==> src/rtl/alu_issue_pkg.sv <==
// Shared definitions for the ALU issue stage: datapath widths, opcode map
// (must agree with the ALU's parameters.vh) and the issue FSM state type.
package alu_issue_pkg;

    localparam int WORD_SIZE   = 16;
    localparam int OPCODE_SIZE = 4;
    localparam int REG_ADDR    = 3;
    localparam int IMM_WIDTH   = 8;

    localparam logic [OPCODE_SIZE-1:0] OP_ADD  = 4'd0;
    localparam logic [OPCODE_SIZE-1:0] OP_ADDI = 4'd1;
    localparam logic [OPCODE_SIZE-1:0] OP_AND  = 4'd2;
    localparam logic [OPCODE_SIZE-1:0] OP_ANDI = 4'd3;
    localparam logic [OPCODE_SIZE-1:0] OP_OR   = 4'd4;
    localparam logic [OPCODE_SIZE-1:0] OP_XOR  = 4'd5;
    localparam logic [OPCODE_SIZE-1:0] OP_NOT  = 4'd6;
    localparam logic [OPCODE_SIZE-1:0] OP_SUB  = 4'd7;
    localparam logic [OPCODE_SIZE-1:0] OP_COMP = 4'd8;
    localparam logic [OPCODE_SIZE-1:0] OP_LT   = 4'd9;
    localparam logic [OPCODE_SIZE-1:0] OP_EQ   = 4'd10;

    typedef enum logic [1:0] {
        ST_IDLE    = 2'd0,
        ST_ISSUE   = 2'd1,
        ST_CAPTURE = 2'd2
    } issue_state_t;

    // True for opcodes whose second operand comes from the immediate field.
    function automatic logic is_imm_op(input logic [OPCODE_SIZE-1:0] op);
        return (op == OP_ADDI) || (op == OP_ANDI);
    endfunction

endpackage

==> src/rtl/alu_issue_stage_regfile.sv <==
// Register file for the issue stage: two combinational operand read ports,
// one combinational debug read port, one synchronous write port.
// r0 reads as zero and ignores writes.
module issue_regfile
    import alu_issue_pkg::*;
#(
    parameter int RA = REG_ADDR
) (
    input  logic                 i_clock,
    input  logic                 i_reset,
    input  logic [RA-1:0]        i_rd_addr1,
    output logic [WORD_SIZE-1:0] o_rd_data1,
    input  logic [RA-1:0]        i_rd_addr2,
    output logic [WORD_SIZE-1:0] o_rd_data2,
    input  logic [RA-1:0]        i_dbg_addr,
    output logic [WORD_SIZE-1:0] o_dbg_data,
    input  logic                 i_wr_en,
    input  logic [RA-1:0]        i_wr_addr,
    input  logic [WORD_SIZE-1:0] i_wr_data
);

    localparam int NUM_REGS = 1 << RA;

    logic [WORD_SIZE-1:0] r_mem [NUM_REGS];

    // Synchronous clear of every entry; writes to r0 are dropped so it stays zero.
    always_ff @(posedge i_clock) begin
        if (i_reset) begin
            for (int i = 0; i < NUM_REGS; i++) begin
                r_mem[i] <= '0;
            end
        end else if (i_wr_en && (i_wr_addr != '0)) begin
            r_mem[i_wr_addr] <= i_wr_data;
        end
    end

    assign o_rd_data1 = (i_rd_addr1 == '0) ? '0 : r_mem[i_rd_addr1];
    assign o_rd_data2 = (i_rd_addr2 == '0) ? '0 : r_mem[i_rd_addr2];
    assign o_dbg_data = (i_dbg_addr == '0) ? '0 : r_mem[i_dbg_addr];

endmodule

==> src/rtl/alu_issue_stage.sv <==
// Issue/writeback sequencer wrapped around a registered ALU.
// An instruction takes IDLE/CAPTURE -> ISSUE -> CAPTURE; the next one may be
// accepted during CAPTURE, giving one instruction every two cycles. A result
// still being written back is forwarded straight from the ALU output to any
// dependent operand accepted in the same cycle.
module alu_issue_stage
    import alu_issue_pkg::*;
#(
    parameter int RA = REG_ADDR,
    parameter int IW = IMM_WIDTH
) (
    input  logic                   i_clock,
    input  logic                   i_reset,
    input  logic                   i_instr_valid,
    output logic                   o_instr_ready,
    input  logic [OPCODE_SIZE-1:0] i_instr_opcode,
    input  logic [RA-1:0]          i_instr_rd,
    input  logic [RA-1:0]          i_instr_rs1,
    input  logic [RA-1:0]          i_instr_rs2,
    input  logic [IW-1:0]          i_instr_imm,
    output logic [OPCODE_SIZE-1:0] o_alu_opcode,
    output logic [WORD_SIZE-1:0]   o_alu_input1,
    output logic [WORD_SIZE-1:0]   o_alu_input2,
    output logic                   o_alu_enable,
    input  logic [WORD_SIZE-1:0]   i_alu_out,
    output logic                   o_wb_valid,
    output logic [RA-1:0]          o_wb_rd,
    output logic [WORD_SIZE-1:0]   o_wb_data,
    input  logic [RA-1:0]          i_dbg_addr,
    output logic [WORD_SIZE-1:0]   o_dbg_data
);

    issue_state_t           r_state;
    logic [OPCODE_SIZE-1:0] r_opcode;
    logic [WORD_SIZE-1:0]   r_input1;
    logic [WORD_SIZE-1:0]   r_input2;
    logic [RA-1:0]          r_rd;
    logic                   r_alu_enable;
    logic                   r_wb_valid;

    logic                   w_accept;
    logic                   w_wr_en;
    logic                   w_bypass_ok;
    logic [WORD_SIZE-1:0]   w_rf_data1;
    logic [WORD_SIZE-1:0]   w_rf_data2;
    logic [WORD_SIZE-1:0]   w_src1;
    logic [WORD_SIZE-1:0]   w_src2;
    logic [WORD_SIZE-1:0]   w_imm_sext;
    logic [WORD_SIZE-1:0]   w_imm_zext;
    logic [WORD_SIZE-1:0]   w_operand2;

    assign o_instr_ready = (r_state == ST_IDLE) || (r_state == ST_CAPTURE);
    assign w_accept      = i_instr_valid && o_instr_ready;

    // Writeback happens at the edge leaving CAPTURE; the regfile drops r0.
    assign w_wr_en = (r_state == ST_CAPTURE);

    issue_regfile #(
        .RA (RA)
    ) u_regfile (
        .i_clock    (i_clock),
        .i_reset    (i_reset),
        .i_rd_addr1 (i_instr_rs1),
        .o_rd_data1 (w_rf_data1),
        .i_rd_addr2 (i_instr_rs2),
        .o_rd_data2 (w_rf_data2),
        .i_dbg_addr (i_dbg_addr),
        .o_dbg_data (o_dbg_data),
        .i_wr_en    (w_wr_en),
        .i_wr_addr  (r_rd),
        .i_wr_data  (i_alu_out)
    );

    // Immediate extension; the width-equal case needs no padding at all.
    if (WORD_SIZE > IW) begin : g_imm_ext
        assign w_imm_sext = {{(WORD_SIZE-IW){i_instr_imm[IW-1]}}, i_instr_imm};
        assign w_imm_zext = {{(WORD_SIZE-IW){1'b0}}, i_instr_imm};
    end else begin : g_imm_full
        assign w_imm_sext = i_instr_imm;
        assign w_imm_zext = i_instr_imm;
    end

    // The regfile write of the instruction in CAPTURE lands on the same edge
    // as this accept, so its value must come from the ALU output instead.
    assign w_bypass_ok = (r_state == ST_CAPTURE) && (r_rd != '0);
    assign w_src1 = (w_bypass_ok && (i_instr_rs1 == r_rd)) ? i_alu_out : w_rf_data1;
    assign w_src2 = (w_bypass_ok && (i_instr_rs2 == r_rd)) ? i_alu_out : w_rf_data2;

    // Second operand select: immediate forms override the rs2 read.
    always_comb begin
        w_operand2 = w_src2;
        if (is_imm_op(i_instr_opcode)) begin
            w_operand2 = (i_instr_opcode == OP_ADDI) ? w_imm_sext : w_imm_zext;
        end
    end

    // Issue FSM with registered ALU controls and writeback strobe.
    always_ff @(posedge i_clock) begin
        if (i_reset) begin
            r_state      <= ST_IDLE;
            r_opcode     <= '0;
            r_input1     <= '0;
            r_input2     <= '0;
            r_rd         <= '0;
            r_alu_enable <= 1'b0;
            r_wb_valid   <= 1'b0;
        end else begin
            case (r_state)
                ST_IDLE: begin
                    r_wb_valid   <= 1'b0;
                    r_alu_enable <= w_accept;
                    if (w_accept) begin
                        r_state <= ST_ISSUE;
                    end
                end
                ST_ISSUE: begin
                    r_alu_enable <= 1'b0;
                    r_wb_valid   <= 1'b1;
                    r_state      <= ST_CAPTURE;
                end
                ST_CAPTURE: begin
                    r_wb_valid   <= 1'b0;
                    r_alu_enable <= w_accept;
                    r_state      <= w_accept ? ST_ISSUE : ST_IDLE;
                end
                default: begin
                    r_wb_valid   <= 1'b0;
                    r_alu_enable <= 1'b0;
                    r_state      <= ST_IDLE;
                end
            endcase
            // Operands and opcode hold their last values between instructions.
            if (w_accept) begin
                r_opcode <= i_instr_opcode;
                r_rd     <= i_instr_rd;
                r_input1 <= w_src1;
                r_input2 <= w_operand2;
            end
        end
    end

    assign o_alu_opcode = r_opcode;
    assign o_alu_input1 = r_input1;
    assign o_alu_input2 = r_input2;
    assign o_alu_enable = r_alu_enable;
    assign o_wb_valid   = r_wb_valid;
    assign o_wb_rd      = r_rd;
    assign o_wb_data    = i_alu_out;

endmodule

==> config.mk <==
export PLATFORM = ihp-sg13g2
export DESIGN_NAME = alu_issue_stage
export DESIGN_NICKNAME = d
export VERILOG_FILES = /design/src/rtl/alu_issue_pkg.sv /design/src/rtl/alu_issue_stage_regfile.sv /design/src/rtl/alu_issue_stage.sv
export SDC_FILE = /design/constraint.sdc
export NUM_CORES = 1
export LEC_CHECK = 0
export BUFFER_PORTS_ARGS = -buffer_cell sg13g2_buf_2
export CAP_MARGIN = 20
export CORE_MARGIN = 20
export CORE_UTILIZATION = 55
export DETAILED_ROUTE_END_ITERATION = 8
export GPL_TIMING_DRIVEN = 0
export PLACE_DENSITY_LB_ADDON = 0.1
export SYNTH_ARGS = -nofsm -noshare
export SYNTH_HDL_FRONTEND = slang
export SYNTH_SLANG_ARGS = --single-unit
==> constraint.sdc <==
create_clock -name i_clock -period 3.2 [get_ports i_clock]
set_input_delay 0.8 -clock i_clock [delete_from_list [all_inputs] [get_ports i_clock]]
set_output_delay 0.8 -clock i_clock [all_outputs]
set_load 0.01 [all_outputs]
==> results of run 1 <==
==> layout by cell type (no fill, tap or decap), types with 2 or more instances in the layout <==
master      n
nor2_1     33
buf_2     114
nor3_1      5
inv_1      11
a22oi_1    61
nand3_1     2
and2_1      5
buf_8      48
a221oi_1   25
nand2b_2    2
o21ai_1    91
nor3_2     11
a21o_1      6
nor2b_1   102
nand2_1   107
a21oi_1     9
buf_4      19
nor2b_2     2
mux4_1     42
mux2_1    156
buf_1     151
buf_16     18
tiehi     155
xor2_1      6
dfrbpq_1  155
a21oi_2     2
==> synthesized netlist by cell type <==
master / instances
a21o_1: 6
a21oi_1: 9
a21oi_2: 2
a221oi_1: 25
a22oi_1: 61
and2_1: 5
and3_1: 1
and4_1: 1
buf_1: 69
buf_16: 2
buf_2: 22
buf_4: 19
buf_8: 15
dfrbpq_1: 155
inv_1: 6
mux2_1: 156
mux4_1: 42
nand2_1: 107
nand2_2: 1
nand2b_1: 1
nand2b_2: 2
nand3_1: 2
nand3b_1: 1
nor2_1: 33
nor2_2: 1
nor2b_1: 102
nor2b_2: 2
nor3_1: 5
nor3_2: 11
nor4_2: 1
o21ai_1: 91
tiehi: 1
xor2_1: 6
==> power by group through the flow <==
stage | clock network (mW) | registers (mW) | logic (mW)
after floorplan | 0 | 2.70 | 0.244
after detailed placement | 0 | 2.69 | 0.393
after global routing | 2.27 | 2.67 | 0.428
after global placement | 0 | 2.69 | 0.363
final | 2.17 | 2.67 | 0.401
after CTS | 2.17 | 2.67 | 0.394
==> sequential cells by signal, indices dropped and copies added (netlist names) <==
register / count
o_alu_input1: 16
o_wb_valid: 1
u_regfile.r_mem: 112
o_alu_enable: 1
o_wb_rd: 3
r_state: 2
o_alu_opcode: 4
o_alu_input2: 16
==> routing by layer <==
layer	wire length (µm)	vias up	GRT usage, %
Metal1	-	4203	-
Metal2	21600	3976	29.8
Metal3	23000	352	22.3
Metal4	2480	9	0.155
Metal5	94	-	0
==> final timing paths <==
kind / startpoint / endpoint / slack (ps) / cells past startpoint
hold / removal: r_state[1] / o_wb_valid / 290 / 1
setup / recovery: i_dbg_addr[2] / o_dbg_data[6] / 210 / 8
setup reg to reg: r_state[0] / u_regfile.r_mem[7][14] / 1730 / 8
hold reg to reg: r_state[1] / o_wb_valid / 290 / 1
==> critical path: cells and delay by family <==
family | cells | cell delay [ps]
buf+inv | 6 | 1080
compound gates | 2 | 310
==> kinds of logic after synthesis <==
| logic type | after synthesis | synth area share (%) |
|---|---|---|
| AOI/OAI and AO/OA | 194 | 11.3 |
| xor gates and xnor gates | 6 | 0.484 |
| buffers and inverters | 133 | 8.08 |
| muxes | 198 | 24.6 |
| DFF | 155 | 42.2 |
| and+or+nand+nor | 276 | 13.2 |
| other | 1 | 0.0404 |
==> layout make-up <==
cell class / instances / area, µm²
Fill cell: 1522 / 10000
Tie cell: 155 / 1120
Buffer: 127 / 1420
Sequential cell: 155 / 7590
Timing Repair Buffer: 174 / 1430
Clock buffer: 49 / 1500
Inverter: 6 / 32.7
Clock inverter: 5 / 27.2
Multi-Input combinational cell: 674 / 8930
==> repair_timing <==
item                                    CTS  global route
hold endpoints to repair                  0             0
endpoints found under the setup margin    0             1
gates resized for setup                   0             1
==> flow_metrics.tcl, run 1 <==
set metrics [dict create \
    grt_use_total_pct 12.9 \
    ctsHoldBuffers 0 \
    cp_slowest_cell "buf_2" \
    num_io_pins 117 \
    worst_pin_slew_ps 453 \
    dp_cells 1291 \
    fin_area_mm2 0.0221 \
    drv_fanout 1 \
    crit_path_start_kind "primary input" \
    clock_path_buffers 3 \
    p_sw_share_pct 17.6 \
    clkTransAtPathRegs_ps 30 \
    status "finished, violations left" \
    floorplan.initialDensity_pct 56.1 \
    ir_worst_vdd_uv 3240 \
    syn2layout_area_growth_pct 22.7 \
    diodes 0 \
    critical_path_class "primary input to primary output" \
    p_sw_mw 0.921 \
    fin_crit_sh_pct 93.5 \
    cts_buffers 49 \
    cp-end-kind "primary output" \
    num_tap_cells 0 \
    dpl-instance-area_mm2 0.0205 \
    via_per_inst 6.35 \
    yosysTopAreaCellShare_pct 42.2 \
    fin_tns_setup_ps 0 \
    leakage_nw 770 \
    dp_hpwl_mm 37.4 \
    path_cells "buf_2 > buf_4 > buf_2 > buf_1 > buf_1 > a22oi_1 > o21ai_1 > buf_2" \
    drive_gt1_share_pct 16.3 \
    wl_mm 47.2 \
    netlist_area_mm2 0.0180 \
    rows 47 \
    yosys-top-cells-area "dfrbpq_1 (42%), mux2_1 (16%), mux4_1 (8.9%), nor2b_1 (5.1%), o21ai_1 (4.6%)" \
    seq_power_share_pct 51.0 \
    rsz0062_at_grt "false" \
    slew_violations 0 \
    grt_pass1_vias 8700 \
    p_per_area_mw_per_mm2 237 \
    clk-insertion-delay-late_ps 370 \
    portBuffers 91 \
    fin_cells 1345 \
    synth_largest_area_cell "dfrbpq_1" \
    die_w_um 221 \
    htree_levels 5 \
    cts_setup_buffers 0 \
    routedWlPerCell_um 35.1 \
    drtIter0Drc 624 \
    gp_congestion 0.507 \
    ys_types 33 \
    critPathRequiredTime_ps 2400 \
    cts_tree "done" \
    clockRootBuffer "buf_8" \
    clock_sinks 155 \
    antenna_left 0 \
    nets 1385 \
    internal-power_mw 4.32 \
    fmaxAchievable_mhz 334 \
    firstDrtPassIters 4 \
    cpPeakStageDelay_ps 240 \
    postLayoutCoreUtil_pct 68.8 \
    finalHoldViolations 0 \
    path_max_fanout 8 \
    post-place-ws_ps 103 \
    cpMostUsedCell "buf_2" \
    dieArea_mm2 0.0488 \
    maxSlewHeadroom_pct 81.9 \
    hp-class "flip-flop to flip-flop" \
    holdWs_ps 287 \
    period_minus_slack_ps 2990 \
    syn_avg_cell_area_um2 18.7 \
    cap_violations 0 \
    grt_antenna_before_repair 0 \
    crit_arrival_ps 2190 \
    dieHeight_um 221 \
    synth-seq-cells 155 \
    clkPwrFrac_pct 41.3 \
    ys_warn_count 1 \
    comb_power_share_pct 7.7 \
    overflow 0 \
    vias 8540 \
    ys_seq_area_share_pct 42.2 \
    core_area_mm2 0.0321 \
    total_power_mw 5.24 \
    setup_viol 0 \
    grt_max_degree 17 \
    drc_errors 0 \
    grt_pass1_wl_mm 68.4 \
    violations "fanout limit" \
    synth_cells 963 \
    finClkSkew_ps 5.76 \
    setup_slack_ps 208 \
]
No activity file was read; power rests on OpenSTA's default activity.
==> run 2: changes to the inputs <==
REMOVE_ABC_BUFFERS = 1   (was unset)
==> flow_metrics.tcl, run 2 (same netlist as run 1, synthesis figures left out) <==
set metrics [dict create \
    top_layer_used "Metal5" \
    die_w_um 221 \
    slew_violations 0 \
    grt_antenna_before_repair 0 \
    multiInputGateArea_mm2 0.00893 \
    cap_violations 0 \
    finClkSkew_ps 5.97 \
    crit_path_start_kind "primary input" \
    crit_start "i_dbg_addr[0]" \
    period_minus_slack_ps 3070 \
    via_per_inst 6.40 \
    floorplan.initialDensity_pct 56.1 \
    regArea_mm2 0.00759 \
    fin_area_mm2 0.0213 \
    metal4_length_mm 2.23 \
    regMostFlops "u_regfile.r_mem" \
    dp_hpwl_mm 33.9 \
    worst_pin_slew_ps 747 \
    nets 1339 \
    dieArea_mm2 0.0488 \
    dp_cells 1245 \
    critPathRequiredTime_ps 2400 \
    status "finished, violations left" \
    antenna_left 0 \
    wl_mm 45.5 \
    vias 8317 \
    final_cell_mix "mux2_1 (156), dfrbpq_1 (155), tiehi (155)" \
    drc_errors 0 \
    cts_setup_buffers 0 \
    fmaxAchievable_mhz 326 \
    cts_buffers 49 \
    clock_sinks 155 \
    critical_path_class "primary input to primary output" \
    largest_reg_flops 112 \
    overflow 0 \
    num_io_pins 117 \
    dieHeight_um 221 \
    dpl-instance-area_mm2 0.0197 \
    syn2layout_area_growth_pct 18.4 \
    cp-end-kind "primary output" \
    rows 47 \
    maxSlewHeadroom_pct 70.2 \
    num_tap_cells 0 \
    core_area_mm2 0.0321 \
    routedWlPerCell_um 35.0 \
    layout_commonest_cell "mux2_1" \
    total_power_mw 5.23 \
    drtIter0Drc 585 \
    fin_cells 1299 \
    grt_pass1_vias 8454 \
    holdWs_ps 289 \
    clockRootBuffer "buf_8" \
    clk-insertion-delay-late_ps 380 \
    wl_metal3_mm 21.0 \
    ir_worst_vdd_uv 5930 \
    grt_max_degree 17 \
    portBuffers 116 \
    htree_levels 5 \
    clock_path_buffers 3 \
    clkTransAtPathRegs_ps 20 \
    rsz0062_at_grt "false" \
    drv_fanout 1 \
    metal2_length_mm 22.2 \
    diodes 0 \
    grt_pass1_wl_mm 66.3 \
    finalHoldViolations 0 \
    fill_cells 1563 \
    hp-class "flip-flop to flip-flop" \
    crit_arrival_ps 2270 \
    grt_use_total_pct 12.4 \
    drive_gt1_share_pct 14.6 \
    firstDrtPassIters 5 \
    setup_viol 0 \
    leakage_nw 802 \
    cts_tree "done" \
    p_per_area_mw_per_mm2 246 \
    fin_crit_sh_pct 95.8 \
    fin_tns_setup_ps 0 \
    gp_congestion 0.497 \
    rr_startpoint "o_wb_rd[1]" \
    violations "fanout limit" \
    worstHoldStart "r_state[1]" \
    path_max_fanout 8 \
]
==> run 2: through the flow <==
| stage | setup slack [ps] | util, % |
|---|---|---|
| floorplan | 674 | - |
| global placement | -806 | 58.4 |
| detailed placement | -255 | 61.6 |
| CTS | 85.7 | 66.4 |
| global route | 29.8 | 66.4 |
| finish | 134 | 66.4 |
==> run 2: layout make-up <==
class	instances	share of cell area [%]
multi-input cells	674	42.0
repair buffers	255	9.75
clock buffers	49	7.06
flip-flops and latches	155	35.7
clock inverters	5	0.128
inverters	6	0.153
tie cells	155	5.28
==> run 2: critical path, stage by stage <==
cell     delay, ps
buf_2           60
buf_1          170
buf_4          210
buf_2          200
nor2b_1        180
buf_2          220
a22oi_1        110
o21ai_1        170
buf_2          130
==> run 2: worst paths after layout <==
| kind | to | slack, ps | depth (start not counted) |
|---|---|---|---|
| min | o_wb_valid | 290 | 1 |
| max reg2reg | o_alu_input1[2] | 1320 | 8 |
| min reg2reg | o_wb_valid | 290 | 1 |
| max | o_dbg_data[2] | 130 | 9 |
==> run 2: repair_timing <==
action / CTS / global route
gates resized for setup: 5 / 1
hold buffers: 0 / 0
setup endpoints to repair: 16 / 3
pin swaps: 0 / 0
==> run 2: where the power goes <==
part | total [mW] | switching [mW] | internal (mW)
clock | 2.18 | 0.696 | 1.49
sequential | 2.67 | 0.0110 | 2.66
combinational | 0.377 | 0.228 | 0.150
==> run 2: layer usage <==
layer | up-vias | track usage, %
Metal3 | 334 | 20.3
Metal4 | 4 | 0.273
Metal1 | 4109 | -
Metal2 | 3870 | 30.0
Metal5 | - | 0.0430
==> run 3: changes to the inputs <==
clock period = 3.05 ns   (was 3.2 ns; I/O delays follow)
==> flow_metrics.tcl, run 3 (same netlist as run 1, synthesis figures left out) <==
set metrics [dict create \
    worst_pin_slew_ps 760 \
    clk-insertion-delay-late_ps 370 \
    num_io_pins 117 \
    dp_hpwl_mm 33.9 \
    grt_antenna_before_repair 0 \
    slew_violations 0 \
    ir_worst_vdd_uv 7750 \
    portBuffers 116 \
    drive_gt1_share_pct 14.7 \
    path_max_fanout 8 \
    status "finished, violations left" \
    fill_cells 1556 \
    wl_mm 45.5 \
    htree_levels 5 \
    rows 47 \
    grt_use_total_pct 12.4 \
    critPathRequiredTime_ps 2290 \
    ctsHoldBuffers 0 \
    critical_path_class "primary input to primary output" \
    leakage_nw 803 \
    cp-end-kind "primary output" \
    drtIter0Drc 496 \
    grt_pass1_vias 8454 \
    regMostFlops "u_regfile.r_mem" \
    via_per_inst 6.40 \
    firstDrtPassIters 5 \
    finClkSkew_ps 7.10 \
    fin_cells 1299 \
    clock_path_buffers 3 \
    cts_tree "done" \
    dp_cells 1245 \
    core_area_mm2 0.0321 \
    rsz0062_at_grt "false" \
    violations "fanout limit" \
    largest_reg_flops 112 \
    final_cell_mix "mux2_1 (156), dfrbpq_1 (155), tiehi (155)" \
    floorplan.initialDensity_pct 56.1 \
    layout_commonest_cell "mux2_1" \
    syn2layout_area_growth_pct 18.5 \
    num_tap_cells 0 \
    cap_violations 0 \
    maxSlewHeadroom_pct 69.7 \
    cts_buffers 49 \
    multiInputGateArea_mm2 0.00893 \
    drv_fanout 1 \
    grt_pass1_wl_mm 66.3 \
    crit_arrival_ps 2160 \
    fin_crit_sh_pct 95.7 \
    clock_sinks 155 \
    routedWlPerCell_um 35.0 \
    fmaxAchievable_mhz 343 \
    setup_viol 0 \
    grt_max_degree 17 \
    overflow 0 \
    clkTransAtPathRegs_ps 20 \
    hp-class "flip-flop to flip-flop" \
    nets 1339 \
    die_w_um 221 \
    dieArea_mm2 0.0488 \
    period_minus_slack_ps 2920 \
    diodes 0 \
    fin_tns_setup_ps 0 \
    finalHoldViolations 0 \
    clockRootBuffer "buf_8" \
    drc_errors 0 \
    dieHeight_um 221 \
    antenna_left 0 \
    p_per_area_mw_per_mm2 258 \
    holdWs_ps 289 \
    vias 8318 \
    crit_path_start_kind "primary input" \
    regArea_mm2 0.00759 \
    gp_congestion 0.497 \
]
run 3: changes by cell type in the layout (fill, tap and decap cells not counted):
cell	previous run	this run
buf_1	134	133
buf_2	120	118
buf_4	1	4
run 3: repair_timing:
item,CTS,global route
setup buffers,0,0
gates resized for setup,5,5
setup endpoints to repair,16,15
cloned,0,0
run 3: layer usage:
layer / wire length (µm) / GRT usage (%)
Metal5: 86 / 0.0430
Metal4: 2310 / 0.273
Metal3: 21000 / 20.3
Metal2: 22100 / 30.0
run 3: cell type report:
cell class / count / share of cell area, %
clock inverter: 5 / 0.128
clock buffer: 49 / 7.06
multi-input combinational: 674 / 41.9
timing repair buffer: 255 / 9.83
sequential: 155 / 35.6
tie: 155 / 5.28
inverter: 6 / 0.153
run 3: critical path: stages:
cell and delay [ps]:
buf_2 60, buf_1 180, buf_4 210, buf_4 170, nor2b_1 180, buf_4 190
a22oi_1 90, o21ai_1 180, buf_2 140
run 3: final timing paths:
check                                         to  slack [ps]          start  cells past startpoint
worst max-delay path              o_dbg_data[12]         130  i_dbg_addr[0]                      9
worst min-delay path                  o_wb_valid         290     r_state[1]                      1
worst max register to register  o_alu_input2[10]        1170     r_state[0]                      7
worst min register to register        o_wb_valid         290     r_state[1]                      1
run 3: where the power goes:
part	total (mW)	internal, mW	switching [mW]
Sequential	2.80	2.79	0.0114
Combinational	0.398	0.158	0.239
Clock	2.29	1.56	0.730
run 3: through the flow:
| stage | worst slack (ps) | total power, mW | cell area, µm² | util (%) |
|---|---|---|---|---|
| 3_5_place_dp | -330 | 3.22 | 19700 | 61.6 |
| 3_3_place_gp | -919 | 3.18 | 18700 | 58.4 |
| 2_1_floorplan | 561 | 2.99 | 17700 | - |
| 4_1_cts | 10.7 | 5.48 | 21300 | 66.4 |
| 5_1_grt | 47.8 | 5.62 | 21300 | 66.5 |
| 6_report | 131 | 5.49 | 21300 | 66.5 |
